===== src/rtl/i2s_receiver.sv =====
// i2s_receiver: captures 16-bit left/right I2S samples from an asynchronous
// bit clock and presents them as one 32-bit word {left, right}.
//
// Optional feature macro: I2S_RECEIVER_OVERRUN_COUNT_EN
//   defined   -> overrun_count is a saturating 8-bit count of overrun pulses
//   undefined -> overrun_count is tied to 0 and no counter register exists
//
// Output handshake: out_valid=1 means out_data holds a word nobody has taken
// yet; the word is consumed on a rising in_clk edge where out_valid=1 and
// out_ready=1. A new word that arrives while the old one is still unconsumed
// replaces it and raises overrun for one cycle; a new word arriving on the
// consuming edge simply takes the old one's place.
module i2s_receiver #(
    parameter int SYNC_STAGES = 2
) (
    input  logic        in_clk,
    input  logic        reset,
    input  logic        rx_enable,
    input  logic        bck,
    input  logic        lrck,
    input  logic        sdin,
    output logic [31:0] out_data,
    output logic        out_valid,
    input  logic        out_ready,
    output logic        overrun,
    output logic        framing_err,
    output logic [7:0]  overrun_count
);

    // Synchronizer chains; the last stage is the only copy the logic sees.
    logic [SYNC_STAGES-1:0] bck_sync;
    logic [SYNC_STAGES-1:0] lrck_sync;
    logic [SYNC_STAGES-1:0] sdin_sync;
    logic                   bck_s;
    logic                   lrck_s;
    logic                   sdin_s;
    logic                   bck_prev;
    logic                   bck_rise;

    // Capture state.
    logic        lr_prev;        // lrck seen at the previous bck rise
    logic        lr_prev_valid;  // lr_prev holds a real sample
    logic        locked;         // an lrck change has been observed
    logic        channel;        // 0 = left, 1 = right
    logic [4:0]  bit_cnt;        // data bits captured in this channel (0..16)
    logic        left_ok;        // a full left sample is waiting for its right
    logic [15:0] left_sr;
    logic [15:0] right_sr;

    logic        lr_prev_n;
    logic        lr_prev_valid_n;
    logic        locked_n;
    logic        channel_n;
    logic [4:0]  bit_cnt_n;
    logic        left_ok_n;
    logic [15:0] left_sr_n;
    logic [15:0] right_sr_n;
    logic        word_load;
    logic        fe_set;
    logic        overrun_set;
    logic [31:0] word;

    // Bring the three I2S lines into the in_clk domain.
    always_ff @(posedge in_clk or posedge reset) begin
        if (reset) begin
            bck_sync  <= '0;
            lrck_sync <= '0;
            sdin_sync <= '0;
            bck_prev  <= 1'b0;
        end else begin
            bck_sync  <= {bck_sync[SYNC_STAGES-2:0], bck};
            lrck_sync <= {lrck_sync[SYNC_STAGES-2:0], lrck};
            sdin_sync <= {sdin_sync[SYNC_STAGES-2:0], sdin};
            bck_prev  <= bck_s;
        end
    end

    assign bck_s    = bck_sync[SYNC_STAGES-1];
    assign lrck_s   = lrck_sync[SYNC_STAGES-1];
    assign sdin_s   = sdin_sync[SYNC_STAGES-1];
    assign bck_rise = bck_s & ~bck_prev;

    // Next capture state: an lrck change closes the old channel (its bit is
    // the old channel's last, one-bit I2S delay), then 16 bits shift in and
    // any padding after that is ignored.
    always_comb begin
        lr_prev_n       = lr_prev;
        lr_prev_valid_n = lr_prev_valid;
        locked_n        = locked;
        channel_n       = channel;
        bit_cnt_n       = bit_cnt;
        left_ok_n       = left_ok;
        left_sr_n       = left_sr;
        right_sr_n      = right_sr;
        word_load       = 1'b0;
        fe_set          = 1'b0;

        if (!rx_enable) begin
            lr_prev_valid_n = 1'b0;
            locked_n        = 1'b0;
            bit_cnt_n       = 5'd0;
            left_ok_n       = 1'b0;
        end else if (bck_rise) begin
            lr_prev_n       = lrck_s;
            lr_prev_valid_n = 1'b1;
            if (lr_prev_valid && (lrck_s != lr_prev)) begin
                // bit_cnt is only nonzero once locked, so start-up never errors
                if ((bit_cnt != 5'd0) && (bit_cnt < 5'd16)) begin
                    fe_set = 1'b1;
                    if (!channel) begin
                        left_ok_n = 1'b0;
                    end
                end
                locked_n  = 1'b1;
                channel_n = lrck_s;
                bit_cnt_n = 5'd0;
                if (!lrck_s) begin
                    left_ok_n = 1'b0;
                end
            end else if (locked && (bit_cnt < 5'd16)) begin
                bit_cnt_n = bit_cnt + 5'd1;
                if (!channel) begin
                    left_sr_n = {left_sr[14:0], sdin_s};
                    if (bit_cnt == 5'd15) begin
                        left_ok_n = 1'b1;
                    end
                end else begin
                    right_sr_n = {right_sr[14:0], sdin_s};
                    if ((bit_cnt == 5'd15) && left_ok) begin
                        word_load = 1'b1;
                    end
                end
            end
        end
    end

    assign word        = {left_sr, right_sr[14:0], sdin_s};
    assign overrun_set = word_load & out_valid & ~out_ready;

    // Capture state register.
    always_ff @(posedge in_clk or posedge reset) begin
        if (reset) begin
            lr_prev       <= 1'b0;
            lr_prev_valid <= 1'b0;
            locked        <= 1'b0;
            channel       <= 1'b0;
            bit_cnt       <= 5'd0;
            left_ok       <= 1'b0;
            left_sr       <= 16'd0;
            right_sr      <= 16'd0;
        end else begin
            lr_prev       <= lr_prev_n;
            lr_prev_valid <= lr_prev_valid_n;
            locked        <= locked_n;
            channel       <= channel_n;
            bit_cnt       <= bit_cnt_n;
            left_ok       <= left_ok_n;
            left_sr       <= left_sr_n;
            right_sr      <= right_sr_n;
        end
    end

    // Output word register, valid flag and one-cycle status pulses.
    always_ff @(posedge in_clk or posedge reset) begin
        if (reset) begin
            out_data    <= 32'd0;
            out_valid   <= 1'b0;
            overrun     <= 1'b0;
            framing_err <= 1'b0;
        end else begin
            if (word_load) begin
                out_data  <= word;
                out_valid <= 1'b1;
            end else if (out_valid && out_ready) begin
                out_valid <= 1'b0;
            end
            overrun     <= overrun_set;
            framing_err <= fe_set;
        end
    end

`ifdef I2S_RECEIVER_OVERRUN_COUNT_EN
    logic [7:0] ovr_cnt;

    // Saturating overrun counter, cleared only by reset.
    always_ff @(posedge in_clk or posedge reset) begin
        if (reset) begin
            ovr_cnt <= 8'd0;
        end else if (overrun_set && (ovr_cnt != 8'hFF)) begin
            ovr_cnt <= ovr_cnt + 8'd1;
        end
    end

    assign overrun_count = ovr_cnt;
`else
    assign overrun_count = 8'd0;
`endif

endmodule


===== config.mk =====
export PLATFORM = ihp-sg13g2
export DESIGN_NAME = i2s_receiver
export DESIGN_NICKNAME = d
export VERILOG_FILES = /design/src/rtl/i2s_receiver.sv
export SDC_FILE = /design/constraint.sdc
export NUM_CORES = 1
export LEC_CHECK = 0
export BUFFER_PORTS_ARGS = -buffer_cell sg13g2_buf_2
export CAP_MARGIN = 5
export CORE_ASPECT_RATIO = 0.75
export CORE_MARGIN = 25
export CORE_UTILIZATION = 50
export CTS_CLUSTER_SIZE = 8
export DETAILED_ROUTE_END_ITERATION = 10
export PLACE_DENSITY = 0.83
export SLEW_MARGIN = 20
export SYNTH_ARGS = -nofsm -noshare
export SYNTH_HDL_FRONTEND = slang
export SYNTH_SLANG_ARGS = --single-unit

===== constraint.sdc =====
create_clock -name in_clk -period 1.9 [get_ports in_clk]
set_input_delay 0.19 -clock in_clk [delete_from_list [all_inputs] [get_ports in_clk]]
set_output_delay 0.19 -clock in_clk [all_outputs]
set_load 0.01 [all_outputs]

===== ihp-sg13g2_excerpts/config.mk =====
# Some lines of ihp-sg13g2/config.mk
# The design's config.mk overrides what is set with ?=.
export DONT_USE_CELLS += \
sg13g2_lgcp_1 \
sg13g2_sighold \
sg13g2_slgcp_1 \
sg13g2_dfrbp_2
export MIN_ROUTING_LAYER    ?= Metal2
export MAX_ROUTING_LAYER    ?= Metal5

===== ihp-sg13g2_excerpts/tech.lef =====
# Some lines of ihp-sg13g2/lef/sg13g2_tech.lef
LAYER Metal1
  TYPE ROUTING ;
  DIRECTION HORIZONTAL ;
  PITCH 0.42 ;
  WIDTH 0.16 ;
END Metal1
LAYER Metal2
  TYPE ROUTING ;
  DIRECTION VERTICAL ;
  PITCH 0.48 ;
  WIDTH 0.20 ;
END Metal2
LAYER Metal3
  TYPE ROUTING ;
  DIRECTION HORIZONTAL ;
  PITCH 0.42 ;
  WIDTH 0.20 ;
END Metal3
LAYER Metal4
  TYPE ROUTING ;
  DIRECTION VERTICAL ;
  PITCH 0.48 ;
  WIDTH 0.20 ;
END Metal4
LAYER Metal5
  TYPE ROUTING ;
  DIRECTION HORIZONTAL ;
  PITCH 0.42 ;
  WIDTH 0.20 ;
END Metal5
# Some lines of ihp-sg13g2/lef/sg13g2_stdcell.lef
SITE CoreSite
  CLASS CORE ;
  SIZE 0.48 BY 3.78 ;
END CoreSite

===== ihp-sg13g2_excerpts/setRC.tcl =====
# Some lines of ihp-sg13g2/setRC.tcl
# Resistance in kohm and capacitance in pF, per um of wire. Final timing uses extracted values instead.
set_layer_rc -layer Metal2 -resistance 2.53519E-03 -capacitance 1.69121E-04
set_layer_rc -layer Metal3 -resistance 1.54329E-03 -capacitance 1.82832E-04
set_layer_rc -layer Metal4 -resistance 6.31424E-04 -capacitance 1.66454E-04
set_layer_rc -layer Metal5 -resistance 6.84051E-04 -capacitance 8.57431E-05
set_wire_rc -signal -resistance 2.07259E-03 -capacitance 1.73072E-04
set_wire_rc -clock -resistance 2.48603E-03 -capacitance 1.44812E-04

===== ihp-sg13g2_excerpts/cells.lib =====
/* Parts of the Liberty data used for synthesis and timing (excerpt, values as in the source).
   Cells: for some kinds of gate, the type with the most total area after synthesis of the first
   run. It also covers part of the worst setup path after layout of the first run. Delay tables are
   given for some arcs of that path, cut to the rows and columns near its slews and loads. Where
   several tables fit an arc's edges, the slowest sets its delay; tables that set no delay on this
   path are left out. Further tables are examples, with their first few index points only.
   Everything else is left out. */
/* ihp-sg13g2/lib/sg13g2_stdcell_typ_1p20V_25C.lib */
library (sg13g2_stdcell_typ_1p20V_25C) {
  delay_model : table_lookup;
  capacitive_load_unit (1,pf);
  leakage_power_unit : "1pW";
  time_unit : "1ns";
  voltage_unit : "1V";
  input_threshold_pct_fall : 50;
  input_threshold_pct_rise : 50;
  nom_temperature : 25;
  nom_voltage : 1.2;
  output_threshold_pct_fall : 50;
  output_threshold_pct_rise : 50;
  slew_lower_threshold_pct_fall : 20;
  slew_lower_threshold_pct_rise : 20;
  slew_upper_threshold_pct_fall : 80;
  slew_upper_threshold_pct_rise : 80;
  operating_conditions (sg13g2_stdcell_typ_1p20V_25C) {
    process : 1;
    temperature : 25;
    voltage : 1.2;
  }
  lu_table_template (TIMING_DELAY_7x7ds1) {
    variable_1 : input_net_transition;
    variable_2 : total_output_net_capacitance;
  }
  power_lut_template (passive_POWER_7x1ds1) {
    variable_1 : input_transition_time;
  }
  cell (sg13g2_a21oi_2) {
    area : 14.5152;
    pin (Y) {
      direction : "output";
      function : "!((A1*A2)+B1)";
      timing () {
        related_pin : "A2";
        timing_sense : negative_unate;
        timing_type : combinational;
        cell_rise (TIMING_DELAY_7x7ds1) {
          index_1 ("0.0966, 0.174, 0.3294");
          index_2 ("0.001, 0.0468");
          values ( \
            "0.0785486, 0.218856", \
            "0.0945351, 0.246691", \
            "0.115043, 0.29586" \
          );
        }
      }
    }
    pin (A1) {
      direction : "input";
      capacitance : 0.00581304;
      rise_capacitance : 0.00575811;
      fall_capacitance : 0.00586796;
    }
    pin (A2) {
      direction : "input";
      capacitance : 0.00608028;
      rise_capacitance : 0.00617136;
      fall_capacitance : 0.0059892;
    }
    pin (B1) {
      direction : "input";
      capacitance : 0.00564011;
      rise_capacitance : 0.00578165;
      fall_capacitance : 0.00549856;
    }
  }
  cell (sg13g2_buf_2) {
    area : 9.072;
    pin (X) {
      direction : "output";
      function : "A";
      timing () {
        related_pin : "A";
        timing_sense : positive_unate;
        timing_type : combinational;
        cell_fall (TIMING_DELAY_7x7ds1) {
          index_1 ("0.3294, 0.6408");
          index_2 ("0.0468, 0.078");
          values ( \
            "0.224317, 0.259635", \
            "0.278554, 0.314848" \
          );
        }
      }
    }
    pin (A) {
      direction : "input";
      capacitance : 0.00261926;
      rise_capacitance : 0.002663;
      fall_capacitance : 0.00257552;
    }
  }
  cell (sg13g2_buf_8) {
    area : 23.5872;
    cell_leakage_power : 692.69;
    pin (X) {
      direction : "output";
      function : "A";
    }
    pin (A) {
      direction : "input";
      capacitance : 0.00856578;
      rise_capacitance : 0.00870885;
      fall_capacitance : 0.00842272;
    }
  }
  cell (sg13g2_dfrbpq_1) {
    area : 48.9888;
    cell_leakage_power : 510.516;
    pin (Q) {
      direction : "output";
      function : "IQ";
      timing () {
        related_pin : "CLK";
        timing_sense : non_unate;
        timing_type : rising_edge;
        cell_rise (TIMING_DELAY_7x7ds1) {
          index_1 ("0.0186, 0.0966");
          index_2 ("0.001, 0.0234");
          values ( \
            "0.156312, 0.221556", \
            "0.193883, 0.259702" \
          );
        }
      }
    }
    pin (CLK) {
      direction : "input";
      capacitance : 0.00276968;
      rise_capacitance : 0.00296935;
      fall_capacitance : 0.00253673;
      internal_power () {
        rise_power (passive_POWER_7x1ds1) {
          index_1 ("0.0186, 0.0966, 0.174");
          values ( \
            "0.0110468, 0.0106605, 0.0106869" \
          );
        }
      }
    }
    pin (D) {
      direction : "input";
      capacitance : 0.00141962;
      rise_capacitance : 0.00140953;
      fall_capacitance : 0.00142972;
    }
    pin (RESET_B) {
      direction : "input";
      capacitance : 0.00508666;
      rise_capacitance : 0.00509659;
      fall_capacitance : 0.00507838;
    }
    ff (IQ,IQN) {
      clear : "RESET_B'";
      clocked_on : "CLK";
      next_state : "D";
    }
  }
  cell (sg13g2_mux2_1) {
    area : 18.144;
    cell_leakage_power : 246.339;
    pin (X) {
      direction : "output";
      function : "(!S*A0)+(S*A1)";
      timing () {
        related_pin : "S";
        timing_sense : negative_unate;
        timing_type : combinational;
        when : "(A0 * !A1)";
        cell_rise (TIMING_DELAY_7x7ds1) {
          index_1 ("0.0186, 0.0966");
          index_2 ("0.001, 0.0234");
          values ( \
            "0.115562, 0.184804", \
            "0.148863, 0.218209" \
          );
        }
      }
    }
    pin (A0) {
      direction : "input";
      capacitance : 0.00278055;
      rise_capacitance : 0.00282301;
      fall_capacitance : 0.00273808;
    }
    pin (A1) {
      direction : "input";
      capacitance : 0.00288461;
      rise_capacitance : 0.0029269;
      fall_capacitance : 0.00284232;
    }
    pin (S) {
      direction : "input";
      capacitance : 0.00505031;
      rise_capacitance : 0.00509659;
      fall_capacitance : 0.00500403;
    }
  }
  cell (sg13g2_nand3_1) {
    area : 9.072;
    pin (Y) {
      direction : "output";
      function : "!(A*B*C)";
      timing () {
        related_pin : "B";
        timing_sense : negative_unate;
        timing_type : combinational;
        cell_fall (TIMING_DELAY_7x7ds1) {
          index_1 ("0.0186, 0.0966, 0.174");
          index_2 ("0.0234, 0.039, 0.0648, 0.108");
          values ( \
            "0.188643, 0.281644, 0.435409, 0.692412", \
            "0.223065, 0.316535, 0.470481, 0.727995", \
            "0.254611, 0.349713, 0.504202, 0.761771" \
          );
        }
      }
    }
    pin (A) {
      direction : "input";
      capacitance : 0.00287977;
      rise_capacitance : 0.00291574;
      fall_capacitance : 0.0028438;
    }
    pin (B) {
      direction : "input";
      capacitance : 0.00300949;
      rise_capacitance : 0.00311491;
      fall_capacitance : 0.00290407;
    }
    pin (C) {
      direction : "input";
      capacitance : 0.00297917;
      rise_capacitance : 0.00310025;
      fall_capacitance : 0.00285809;
    }
  }
  cell (sg13g2_xor2_1) {
    area : 14.5152;
    pin (X) {
      direction : "output";
      function : "(A^B)";
      timing () {
        related_pin : "A";
        timing_sense : non_unate;
        timing_type : combinational;
        cell_fall (TIMING_DELAY_7x7ds1) {
          index_1 ("0.0186, 0.0966, 0.174");
          index_2 ("0.001, 0.0234");
          values ( \
            "0.0442517, 0.138955", \
            "0.0733045, 0.176361", \
            "0.0923282, 0.208669" \
          );
        }
      }
    }
    pin (A) {
      direction : "input";
      capacitance : 0.00574527;
      rise_capacitance : 0.00581365;
      fall_capacitance : 0.00567688;
    }
    pin (B) {
      direction : "input";
      capacitance : 0.00513561;
      rise_capacitance : 0.00521677;
      fall_capacitance : 0.00505445;
    }
  }
}

Word-level counts from Yosys, hierarchy flattened:

Cells that the tools add are included.

* reduce and logical (&&, ||, !) cells: 14
* eq/ne operators: 9
* bitwise logic cells: 7
* add/subtract/negate cells: 1
* order comparisons: 1
* muxes and demuxes: 30

Operator list (number)
* $mux W1: 26
* $mux W5: 4
* $reduce_and A5 Y1: 2
* $ne A3 B1 Y1 const B: 2
* $reduce_and A2 Y1: 3
* $reduce_and A6 Y1: 1
* $add A5 B1 Y5 const B: 1
* $eq A5 B4 Y1 const B: 1
* $logic_and A1 B1 Y1: 5
* $lt A5 B5 Y1 const B: 1
* $reduce_bool A5 Y1: 1
* $ne A2 B1 Y1 const B: 2
* $ne A4 B3 Y1 const B: 1
* $not A1 Y1: 4
* $and A1 B1 Y1: 3
* $ne A3 B2 Y1 const B: 1
* $ne A3 B3 Y1 const B: 1
* $reduce_and A3 Y1: 1
* $reduce_bool A2 Y1: 1
* $ne A1 B1 Y1: 1

* register bits after elaboration: 83
* input port bits: 7

Longest topological paths before layout:

Gate-level depths: netlist of the first run.

* word-level depth: 10
* gate-level depth with buffers: 6
* mapped depth without buffers: 4

Worst setup path after synthesis of the first run:

No wires, ideal clock.

* path type: register -> register
* from: register bit_cnt[1]
* to: register out_data[25]
* buffers on the path: 2
* stages on the path, launching flop included: 7
* setup time: 123 ps
* data arrival time: 971 ps
* slack: 806 ps
* path through: dfrbpq_1 -> and4_1 -> and2_1 -> nand4_1 -> buf_4 -> buf_8 -> mux2_2

* longest elaborated chain between the ends: 8
* elaborated cells between the ends (all ways): 10

RTL lines
* start, declared: line 45 `logic [4:0] bit_cnt;`
* start signal, assigned: line 156 `bit_cnt <= bit_cnt_n;`
* $eq A5 B4 Y1: line 129 `if ((bit_cnt == 5'd15) && left_ok) begin`
* $logic_and A1 B1 Y1: line 129
* $mux W1: line 129
* $mux W1: line 122 `if (!channel) begin`
* $mux W1 (*): line 120 `end else if (locked && (bit_cnt < 5'd16)) begin`
* $mux W1 (*): line 106 `if (lr_prev_valid && (lrck_s != lr_prev)) begin`
* $mux W1 (*): line 103 `end else if (bck_rise) begin`
* $mux W1 (*): line 98 `if (!rx_enable) begin`
* end signal, assigned: line 172 `out_data <= word;`
* end, declared: line 22 `output logic [31:0] out_data,`

Mark *: on every way between the ends. The rest lies on a longest branch, timed or not.
A chain may end at the register's enable or synchronous reset.

Worst setup path in the final report of the first run:

* from: register lrck_sync[1]
* to: register right_sr[10]

* longest elaborated chain between the ends: 4

RTL lines
* start, declared: line 32 `logic [SYNC_STAGES-1:0] lrck_sync;`
* start signal, assigned: line 72 `lrck_sync <= {lrck_sync[SYNC_STAGES-2:0], lrck};`
* $ne A1 B1 Y1: line 106
* $logic_and A1 B1 Y1: line 106
* $not A1 Y1 (no source line)
* $reduce_and A5 Y1 (no source line)
* end signal, assigned: line 159 `right_sr <= right_sr_n;`
* end, declared: line 48 `logic [15:0] right_sr;`

No other way between the ends.

The excerpt's cells in the synthesized netlist of the first run:

Cells by type
* dfrbpq_1: number 83, area 4066.1 um^2
* mux2_1: number 57, area 1034.2 um^2
* buf_8: number 6, area 141.5 um^2
* nand3_1: number 5, area 45.4 um^2
* a21oi_2: number 1, area 14.5 um^2
* xor2_1: number 1, area 14.5 um^2
* buf_2: number 1, area 9.1 um^2
* types not in the excerpt (22): number 71, area 716.6 um^2
* all cells: number 225, area 6041.9 um^2

Slew, load and delay along the final worst setup path of the first run:

Extracted parasitics: loads include the wires, and delays are computed at the effective capacitance, not at the whole load.

* path type: register -> register
* launch clock arrival: 0.3290 ns

Arcs
* dfrbpq_1: pins CLK to Q, edges rise to rise, input wire delay 0.0000 ns, slew at the input 0.0331 ns, load 0.0193 pF, cell delay 0.2167 ns
* xor2_1: pins A to X, edges rise to fall, input wire delay 0.0002 ns, slew at the input 0.0860 ns, load 0.0200 pF, cell delay 0.1559 ns
* a21oi_2: pins A2 to Y, edges fall to rise, input wire delay 0.0002 ns, slew at the input 0.1339 ns, load 0.0306 pF, cell delay 0.1805 ns
* nand3_1: pins B to Y, edges rise to fall, input wire delay 0.0004 ns, slew at the input 0.1560 ns, load 0.0561 pF, cell delay 0.4432 ns
* buf_2: pins A to X, edges fall to fall, input wire delay 0.0017 ns, slew at the input 0.4723 ns, load 0.0481 pF, cell delay 0.2505 ns
* mux2_1: pins S to X, edges fall to rise, input wire delay 0.0003 ns, slew at the input 0.0908 ns, load 0.0032 pF, cell delay 0.1530 ns

* data arrival time: 1.7316 ns
* data required time: 2.1156 ns
* slack: 0.3840 ns

==> results_dict.tcl, run 1 <==
set metrics [dict create \
    max_freq_mhz 660 \
    timing.critical_path.arrival_ns 1.73 \
    clock_power_share_pct 30.7 \
    synth.lib_cells_used.distinct 29 \
    timing.clock.skew_ns 0.00522 \
    fanout_violations 1 \
    setup_total_negative_slack_ns 0 \
    cts.root.buffer_cell "buf_4" \
    clk-insertion-delay-late_ns 0.33 \
    finalWirelength_um 8950 \
    number_of_tap_instances 0 \
    antenna_diode_count 0 \
    family_with_the_most_delay_on_the_worst_path "simple AND/OR/NAND/NOR gates" \
    hold_path_class "in2reg" \
    maximum_vdd_drop_mv 6.39 \
    grt_start_max_net_pins 17 \
    wire_length_of_the_first_global_routing_pass_um 14000 \
    cts.repair.resized 0 \
    initial_core_util_pct 52.8 \
    syn_avg_cell_area_um2 26.9 \
    finalHoldViolations 0 \
    cts_sinks 83 \
    global_route.overflow_total 0 \
    fillers 552 \
    die-area_um2 25700 \
    grt_setup_unrepaired "false" \
    power.static_leakage_nw 331 \
    antenna_violating_nets_post_route 0 \
    kind_of_end_point_of_the_critical_path "flip-flop" \
    critical_path_fanout_max 8 \
    share_comb_of_total_power_pct 2.0 \
    post_synth_main_area_contributors "dfrbpq_1 (67%), mux2_1 (17%), mux2_2 (2.6%), buf_8 (2.3%), buf_1 (0.96%)" \
    clock_tree.buffer_depth 2 \
    synth-warning-count 1 \
    library_cell_with_the_highest_instance_count_after_synthesis "dfrbpq_1" \
    yosys.area.top_type_share_pct 67.3 \
    cts_tree "built" \
    synth.top_cells.by_count "dfrbpq_1 (83), mux2_1 (57), buf_1 (8), mux2_2 (8), nand2_1 (8)" \
    vias_per_cell 6.09 \
    h-tree-depth 4 \
    tightest_slew_ns 0.472 \
    total_power_divided_by_cell_area_nw_per_um2 515 \
    worst_path_max_delay_cell "nand3_1" \
    p_sw_share_pct 14.0 \
    grt_util_all_layers_pct 4.84 \
    number_of_remaining_drc_errors 0 \
    total_of_flip_flops_plus_latches_after_synthesis 83 \
    internal_power_mw 3.06 \
    relSlewSlack_pct 81.2 \
    drt-wirelength-per-cell_um 28.8 \
    worst-r2r-setup-slack_ns 0.38 \
    timing.final.setup_violations 0 \
    synth.largest_area_cell "dfrbpq_1" \
    drt_pre_antenna_iters 4 \
    cp_num_buf_inv 1 \
    max-cap-violations 0 \
    final_max_slew_viol_count 0 \
    port_buffers 41 \
    critPathLaunchType "flip-flop" \
    final.min_clock_period_ns 1.52 \
    register_area_share_after_synthesis_pct 67.3 \
    core_um2 11500 \
    path_class "reg2reg" \
    share_of_layout_cells_above_drive_strength_1_pct 22.2 \
    floorplan.rows 24 \
    p_switching_mw 0.497 \
    timing.critical_path.cells "xor2_1 > a21oi_2 > nand3_1 > buf_2 > mux2_1" \
    cts.repair_timing.setup_buffer_count 0 \
    layout.nets 307 \
    die_w_um 177 \
    final_worst_path_cycle_share_pct 79.8 \
    gp_routability_congestion 0.502 \
    netlist_instances 225 \
    via_count 1893 \
    grt_antenna_before_repair 0 \
    failed_checks "max-fanout violations" \
    synthesis.area_um2 6040 \
    syn2layout_area_growth_pct 14.3 \
    ys.flop_type "dfrbpq_1" \
    path_clk_slew_ns 0.03 \
    status "finished with violations" \
    first_global_vias 2090 \
    post-dp-hpwl_um 6820 \
    power_after_layout_mw 3.56 \
    critical-path-max-stage-delay_ns 0.44 \
    drt-initial-drc-count 79 \
    top_level_ports 50 \
    power_frac_seq_pct 67.2 \
    numCtsBuffers 17 \
    cp_data_required_time_ns 2.12 \
    die_h_um 145 \
]
-- layout make-up --
type / count / area [um^2] / share of cell area [%]
Inverter: 7 / 38.1 / 0.552
Clock inverter: 13 / 70.8 / 1.02
Sequential cell: 83 / 4070 / 58.9
Clock buffer: 17 / 392 / 5.67
Tie cell: 8 / 58.1 / 0.841
Multi-Input combinational cell: 118 / 1710 / 24.7
Timing Repair Buffer: 65 / 575 / 8.33
-- registers in the layout (all words and copies together), names as in the netlist, 2 cells and up --
name and flops:
right_sr 15, out_data 32, sdin_sync 2, lrck_sync 2
left_sr 16, bit_cnt 5, bck_sync 2
-- cells by family after synthesis --
group	share of synthesized area (%)
DFF	67.3
other	0.120
muxes	19.8
AOI/OAI and AO/OA	2.55
xor gates and xnor gates	0.240
and+or+nand+nor	5.71
buffers and inverters	4.32
-- metal layers --
layer	up-vias	GRT usage [%]	wire, um
Metal5	-	0	11
Metal4	2	0	95
Metal3	25	8.84	4450
Metal2	861	10.7	4390
Metal1	1005	-	-
-- through the flow --
step	setup slack (ns)	std cells	utilization (%)	hold slack [ns]	instance area (um^2)
6_report	0.384	311	60.3	0.0670	6910
5_1_grt	0.266	311	60.3	0.0676	6910
4_1_cts	0.382	311	60.3	0.0609	6910
3_5_place_dp	0.377	278	55.8	0.188	6400
3_3_place_gp	0.429	278	55.8	0.184	6400
2_1_floorplan	0.0641	232	-	0.184	6090
-- worst paths after layout --
kind,startpoint,endpoint,cells after the start
setup / recovery,lrck_sync[1],right_sr[10],5
hold / removal,out_ready,overrun,3
setup reg to reg,lrck_sync[1],right_sr[10],5
hold reg to reg,bck_sync[0],bck_sync[1],0
max in group asynchronous,reset,right_sr[9],4
min in group asynchronous,reset,lrck_sync[1],2
-- power by group through the flow --
stage | sequential [mW] | combinational (mW) | clock, mW
6_report | 2.39 | 0.0718 | 1.09
5_1_grt | 2.39 | 0.0795 | 1.19
4_1_cts | 2.39 | 0.0711 | 1.12
3_5_place_dp | 2.42 | 0.0670 | 0
3_3_place_gp | 2.42 | 0.0649 | 0
2_1_floorplan | 2.42 | 0.0493 | 0
-- cells in the final DEF, fill, tap and decap left out, types with 5 or more instances in the layout --
master    synthesis  layout
dfrbpq_1         83      83
mux2_1           57      57
buf_2             1      42
inv_1             7      20
buf_1             8      20
buf_8             6      16
nand2_1           8       8
mux2_2            8       8
tielo             1       8
o21ai_1           6       6
nand3_1           5       5
-- repair_timing --
item                       in CTS  in global routing
hold endpoints to repair        3                  0
setup endpoints to repair       0                  0
hold buffers                    3                  0
-- worst min-delay path, stage by stage --
cell      delay [ns]
buf_2           0.05
nand2b_1        0.08
nor3_1          0.04
Note: power is estimated with default switching activity, not from simulation.
==> inputs of run 2 (changes only) <==
--- a/config.mk
+++ b/config.mk
@@ -9,10 +9,10 @@
 export CAP_MARGIN = 5
 export CORE_ASPECT_RATIO = 0.75
 export CORE_MARGIN = 25
-export CORE_UTILIZATION = 50
+export CORE_UTILIZATION = 56
 export CTS_CLUSTER_SIZE = 8
 export DETAILED_ROUTE_END_ITERATION = 10
-export PLACE_DENSITY = 0.83
+export PLACE_DENSITY = 0.87
 export SLEW_MARGIN = 20
 export SYNTH_ARGS = -nofsm -noshare
 export SYNTH_HDL_FRONTEND = slang
==> constraint.sdc (replaced) <==
create_clock -name in_clk -period 1.4 [get_ports in_clk]
set_input_delay 0.14 -clock in_clk [delete_from_list [all_inputs] [get_ports in_clk]]
set_output_delay 0.14 -clock in_clk [all_outputs]
set_load 0.01 [all_outputs]
==> run 2 against run 1 <==
Net effect:
- the run still ends with max-fanout violations unresolved
- critical path depth up 1
- worst hold slack worse by 0.038 ns
- sequential cell count unchanged
- combinational power up 39%
- fmax up 17%
- via count up 1.7%
- power up 36%
- global-route usage up 0.55 points
- core utilization up 7.0 points
- clock skew up 0.0012 ns
- largest cell class unchanged
- largest power group unchanged
==> results_dict.tcl, run 2 (same netlist as run 1, synthesis figures left out) <==
set metrics [dict create \
    drt-wirelength-per-cell_um 28.2 \
    maximum_vdd_drop_mv 21.4 \
    clk-insertion-delay-late_ns 0.33 \
    dpl-instance-area_um2 6450 \
    layout_top_registers "out_data x32, left_sr x16, right_sr x15" \
    initial_core_util_pct 58.4 \
    internal_power_mw 4.16 \
    cts.root.buffer_cell "buf_4" \
    drt-initial-drc-count 101 \
    top_level_ports 50 \
    cp_data_required_time_ns 1.62 \
    worst_r2r_endpoint "out_data[3]" \
    timing.final.setup_violations 0 \
    cts_tree "built" \
    post-dp-hpwl_um 6510 \
    critPathLaunchType "flip-flop" \
    drt_pre_antenna_iters 4 \
    antenna_diode_count 0 \
    cts_sinks 83 \
    power.static_leakage_nw 266 \
    number_of_remaining_drc_errors 0 \
    final_design_area_no_fill_um2 6970 \
    setup_total_negative_slack_ns 0 \
    share_comb_of_total_power_pct 2.1 \
    p_switching_mw 0.691 \
    grt_start_max_net_pins 17 \
    kind_of_end_point_of_the_critical_path "flip-flop" \
    grt_util_all_layers_pct 5.39 \
    p_sw_share_pct 14.3 \
    gp_routability_congestion 0.499 \
    r2r_start "bit_cnt[1]" \
    vias_per_cell 6.09 \
    max-cap-violations 0 \
    layout.nets 312 \
    core_um2 10300 \
    timing.critical_path.cells "and4_1 > and2_1 > nand4_1 > buf_4 > buf_1 > mux2_1" \
    port_buffers 41 \
    family_with_the_most_delay_on_the_worst_path "simple AND/OR/NAND/NOR gates" \
    die_w_um 170 \
    largest_reg_flops 32 \
    power_frac_seq_pct 67.0 \
    max_flop_register "out_data" \
    max_freq_mhz 772 \
    clock_tree.buffer_depth 2 \
    cp_num_buf_inv 2 \
    number_of_tap_instances 0 \
    grt_setup_unrepaired "false" \
    numCtsBuffers 17 \
    clock_power_share_pct 31.0 \
    path_depth 6 \
    fanout_violations 1 \
    tightest_slew_ns 0.229 \
    grt_antenna_before_repair 0 \
    relSlewSlack_pct 90.9 \
    critical_path_fanout_max 8 \
    finalWirelength_um 8910 \
    worst_path_max_delay_cell "dfrbpq_1" \
    syn2layout_area_growth_pct 15.3 \
    path_class "reg2reg" \
    final_worst_path_cycle_share_pct 92.5 \
    cts.repair_timing.setup_buffer_count 0 \
    global_route.overflow_total 0 \
    status "finished with violations" \
    die_h_um 140 \
    die-area_um2 23800 \
    share_of_layout_cells_above_drive_strength_1_pct 24.4 \
    cp-startpoint "bit_cnt[1]" \
    antenna_violating_nets_post_route 0 \
    final_max_slew_viol_count 0 \
    timing.clock.skew_ns 0.00642 \
    number_of_cells_on_the_worst_reg_to_reg_path 6 \
    path_clk_slew_ns 0.04 \
    finalHoldViolations 0 \
    timing.critical_path.to "out_data[3]" \
    timing.critical_path.arrival_ns 1.51 \
    h-tree-depth 4 \
    wire_length_of_the_first_global_routing_pass_um 14300 \
    final.min_clock_period_ns 1.29 \
    worst-r2r-setup-slack_ns 0.11 \
    floorplan.rows 23 \
    via_count 1925 \
    total_power_divided_by_cell_area_nw_per_um2 696 \
    hold-worst-slack_ns 0.0293 \
    fillers 428 \
    failed_checks "max-fanout violations" \
    hold_path_class "in2reg" \
    most-common-layout-cells "dfrbpq_1 (83), mux2_1 (57), buf_2 (47)" \
    first_global_vias 2159 \
    critical-path-max-stage-delay_ns 0.25 \
    final_common_cell "dfrbpq_1" \
]
[run 2: cell count changes in the layout (fill, tap and decap cells not counted)]
cell,delta
nor2_1,-1
nor2_2,+1
inv_1,-1
inv_2,+1
buf_2,+5
buf_4,+1
buf_1,-1
[run 2: area by class of cell]
| type | instances | area (um^2) | share of cell area (%) |
|---|---|---|---|
| clock buffer | 17 | 392 | 5.63 |
| clock inverter | 13 | 70.8 | 1.02 |
| inverter | 7 | 39.9 | 0.573 |
| multi-input combinational | 118 | 1710 | 24.6 |
| sequential | 83 | 4070 | 58.4 |
| tie | 8 | 58.1 | 0.834 |
| timing repair buffer | 70 | 628 | 9.01 |
[run 2: what timing repair did]
| item | in CTS | in global routing |
|---|---|---|
| setup endpoints to repair | 0 | 3 |
| endpoints found under the hold margin | 3 | 0 |
| hold buffers | 3 | 0 |
| resized for setup | 0 | 2 |
[run 2: worst min-delay path by stage]
stage | startpoint | end | slack, ns | cells past startpoint
finish | out_ready | overrun | 0.03 | 3
global route | out_ready | overrun | 0.01 | 3
CTS | rx_enable | lr_prev_valid | 0.02 | 3
detailed placement | sdin_sync[0] | sdin_sync[1] | 0.18 | 0
global placement | lrck_sync[0] | lrck_sync[1] | 0.18 | 0
floorplan | bck | bck_sync[0] | 0.17 | 0
[run 2: worst register-to-register path: stages (launching register included)]
cell and delay (ns):
dfrbpq_1 0.25, and4_1 0.24, and2_1 0.11, nand4_1 0.12
buf_4 0.12, buf_1 0.17, mux2_1 0.17
[run 2: routing by layer]
| layer | track usage [%] | wire (um) | up-vias | share of wire [%] |
|---|---|---|---|---|
| Metal2 | 12.3 | 4530 | 890 | 51 |
| Metal5 | 0 | 0 | - | 0 |
| Metal3 | 9.50 | 4320 | 20 | 49 |
| Metal4 | 0 | 56 | 0 | 0.63 |
| Metal1 | - | - | 1015 | - |
[run 2: through the flow]
| stage | power (mW) | setup slack (ns) | cells | util [%] |
|---|---|---|---|---|
| final | 4.85 | 0.105 | 316 | 67.3 |
| after floorplan | 3.34 | 0.306 | 232 | - |
| after global routing | 4.98 | 0.0140 | 316 | 67.3 |
| after CTS | 4.87 | 0.103 | 316 | 67.3 |
| after detailed placement | 3.37 | 0.119 | 283 | 62.3 |
| after global placement | 3.37 | 0.176 | 283 | 62.3 |
[run 2: power by group through the flow]
stage | registers [mW] | logic [mW] | clock network, mW
after floorplan | 3.28 | 0.0670 | 0
after global placement | 3.28 | 0.0893 | 0
after detailed placement | 3.28 | 0.0931 | 0
after CTS | 3.25 | 0.0983 | 1.52
after global routing | 3.25 | 0.111 | 1.63
final | 3.25 | 0.0999 | 1.50
==> inputs of run 3 (changes only) <==
--- a/config.mk
+++ b/config.mk
@@ -9,10 +9,10 @@
 export CAP_MARGIN = 5
 export CORE_ASPECT_RATIO = 0.75
 export CORE_MARGIN = 25
-export CORE_UTILIZATION = 56
+export CORE_UTILIZATION = 60
 export CTS_CLUSTER_SIZE = 8
 export DETAILED_ROUTE_END_ITERATION = 10
-export PLACE_DENSITY = 0.87
+export PLACE_DENSITY = 0.92
 export SLEW_MARGIN = 20
 export SYNTH_ARGS = -nofsm -noshare
 export SYNTH_HDL_FRONTEND = slang
==> constraint.sdc (replaced) <==
create_clock -name in_clk -period 1.7 [get_ports in_clk]
set_input_delay 0.17 -clock in_clk [delete_from_list [all_inputs] [get_ports in_clk]]
set_output_delay 0.17 -clock in_clk [all_outputs]
set_load 0.01 [all_outputs]
==> run 3 against run 2 <==
Net effect:
- the run still ends with max-fanout violations unresolved
- core utilization grew 5.1 points
- fmax shrank 11%
- sequential power decreased by 18%
- clock skew fell by 0.0023 ns
- sequential cell count unchanged
- cell area decreased by 0.36%
- largest cell class unchanged
- highest routed layer is now Metal5
==> results_dict.tcl, run 3 (same netlist as run 1, synthesis figures left out) <==
set metrics [dict create \
    drt-wirelength-per-cell_um 27.5 \
    critical_path_fanout_max 8 \
    gp_routability_congestion 0.484 \
    vias_per_cell 6.01 \
    number_of_remaining_drc_errors 0 \
    antenna_diode_count 0 \
    preCtsSetupSlack_ns 0.272 \
    fillers 389 \
    cp_data_required_time_ns 1.92 \
    dpl-instance-area_um2 6430 \
    die-area_um2 22700 \
    final_common_cell "dfrbpq_1" \
    via_count 1888 \
    critical-path-max-stage-delay_ns 0.25 \
    die_h_um 137 \
    setup_ws_ns 0.253 \
    drt_pre_antenna_iters 4 \
    finalHoldViolations 0 \
    final_design_area_no_fill_um2 6940 \
    largest_reg_flops 32 \
    ctsHoldBuffers 3 \
    critPathLaunchType "flip-flop" \
    finalWirelength_um 8630 \
    worst-r2r-setup-slack_ns 0.25 \
    power_after_layout_mw 3.97 \
    maximum_vdd_drop_mv 3.10 \
    syn2layout_area_growth_pct 14.9 \
    initial_core_util_pct 63.1 \
    h-tree-depth 4 \
    first_global_vias 2121 \
    grt_start_max_net_pins 17 \
    max-cap-violations 0 \
    worst_path_most_repeated_cell "buf_1" \
    clk-insertion-delay-late_ns 0.33 \
    kind_of_end_point_of_the_critical_path "flip-flop" \
    max_freq_mhz 691 \
    top_level_ports 50 \
    max_flop_register "out_data" \
    grt_util_all_layers_pct 5.47 \
    cts.repair_timing.setup_buffer_count 0 \
    final_max_slew_viol_count 0 \
    layout.area.seq_um2 4070 \
    path_class "reg2reg" \
    timing.critical_path.cells "xor2_1 > a21oi_2 > nand3_1 > buf_1 > buf_1 > mux2_1" \
    worst_path_max_delay_cell "buf_1" \
    die_w_um 166 \
    detail_route.wirelength.metal2_um 4430 \
    path_clk_slew_ns 0.03 \
    antenna_violating_nets_post_route 0 \
    fanout_violations 1 \
    hold_path_class "in2reg" \
    grt_setup_unrepaired "false" \
    floorplan.rows 22 \
    number_of_tap_instances 0 \
    core_um2 9580 \
    global_route.overflow_total 0 \
    clock_tree.buffer_depth 2 \
    cts.root.buffer_cell "buf_4" \
    setup_total_negative_slack_ns 0 \
    layout.nets 310 \
    most-common-layout-cells "dfrbpq_1 (83), mux2_1 (57), buf_2 (43)" \
    total_power_divided_by_cell_area_nw_per_um2 573 \
    final.min_clock_period_ns 1.45 \
    timing.critical_path.arrival_ns 1.66 \
    drt-initial-drc-count 149 \
    cts_tree "built" \
    wl_metal4_um 141 \
    share_of_layout_cells_above_drive_strength_1_pct 22.9 \
    tightest_slew_ns 0.229 \
    status "finished with violations" \
    route.metal3.wl_um 4040 \
    layout_top_registers "out_data x32, left_sr x16, right_sr x15" \
    failed_checks "max-fanout violations" \
    relSlewSlack_pct 90.9 \
    post-dp-hpwl_um 6530 \
    grt_antenna_before_repair 0 \
    power.static_leakage_nw 215 \
    numCtsBuffers 17 \
    timing.final.setup_violations 0 \
    timing.clock.skew_ns 0.00408 \
    cts_sinks 83 \
    wire_length_of_the_first_global_routing_pass_um 14100 \
    cts.repair.resized 0 \
    multi_input_comb_area_um2 1710 \
    final_worst_path_cycle_share_pct 85.1 \
    port_buffers 41 \
]
-- run 3: path summary, 6_finish.rpt --
path / start / to / cells past startpoint
setup / recovery: lrck_sync[1] / right_sr[14] / 6
hold / removal: out_ready / overrun / 3
setup reg to reg: lrck_sync[1] / right_sr[14] / 6
hold reg to reg: sdin_sync[0] / sdin_sync[1] / 0
max in group asynchronous: reset / out_data[30] / 4
min in group asynchronous: reset / bit_cnt[4] / 2
-- run 3: per-stage QoR --
| stage | hold slack [ns] | std cells | util (%) |
|---|---|---|---|
| finish | 0.0374 | 314 | 72.4 |
| global route | 0.0196 | 314 | 72.4 |
| CTS | 0.0199 | 314 | 72.4 |
| detailed placement | 0.184 | 281 | 67.1 |
| global placement | 0.184 | 281 | 67.1 |
| floorplan | 0.184 | 232 | - |
-- run 3: layout make-up --
cell class / count / area share [%]
Clock buffer: 17 / 5.65
Sequential cell: 83 / 58.6
Multi-Input combinational cell: 118 / 24.6
Clock inverter: 13 / 1.02
Inverter: 7 / 0.575
Tie cell: 8 / 0.837
Timing Repair Buffer: 68 / 8.73
-- run 3: worst max-delay path: cells and delay by family (launching register included) --
kind / cells / cell delay [ns]
AOI/OAI and AO/OA: 1 / 0.18
xor gates and xnor gates: 1 / 0.22
buffers and inverters: 2 / 0.44
DFF: 1 / 0.22
muxes: 1 / 0.20
and+or+nand+nor: 1 / 0.07
-- run 3: metal layers --
metal   GRT usage, %  part of all wire (%)  up-vias
Metal5             0                  0.10        -
Metal2          12.9                    51      838
Metal4        0.0772                   1.6        2
Metal3          9.26                    47       32
Metal1             -                     -     1016
-- run 3: report_power, final --
| part | internal, mW | switching (mW) |
|---|---|---|
| combinational | 0.0302 | 0.0505 |
| sequential | 2.66 | 0.0135 |
| clock | 0.732 | 0.487 |
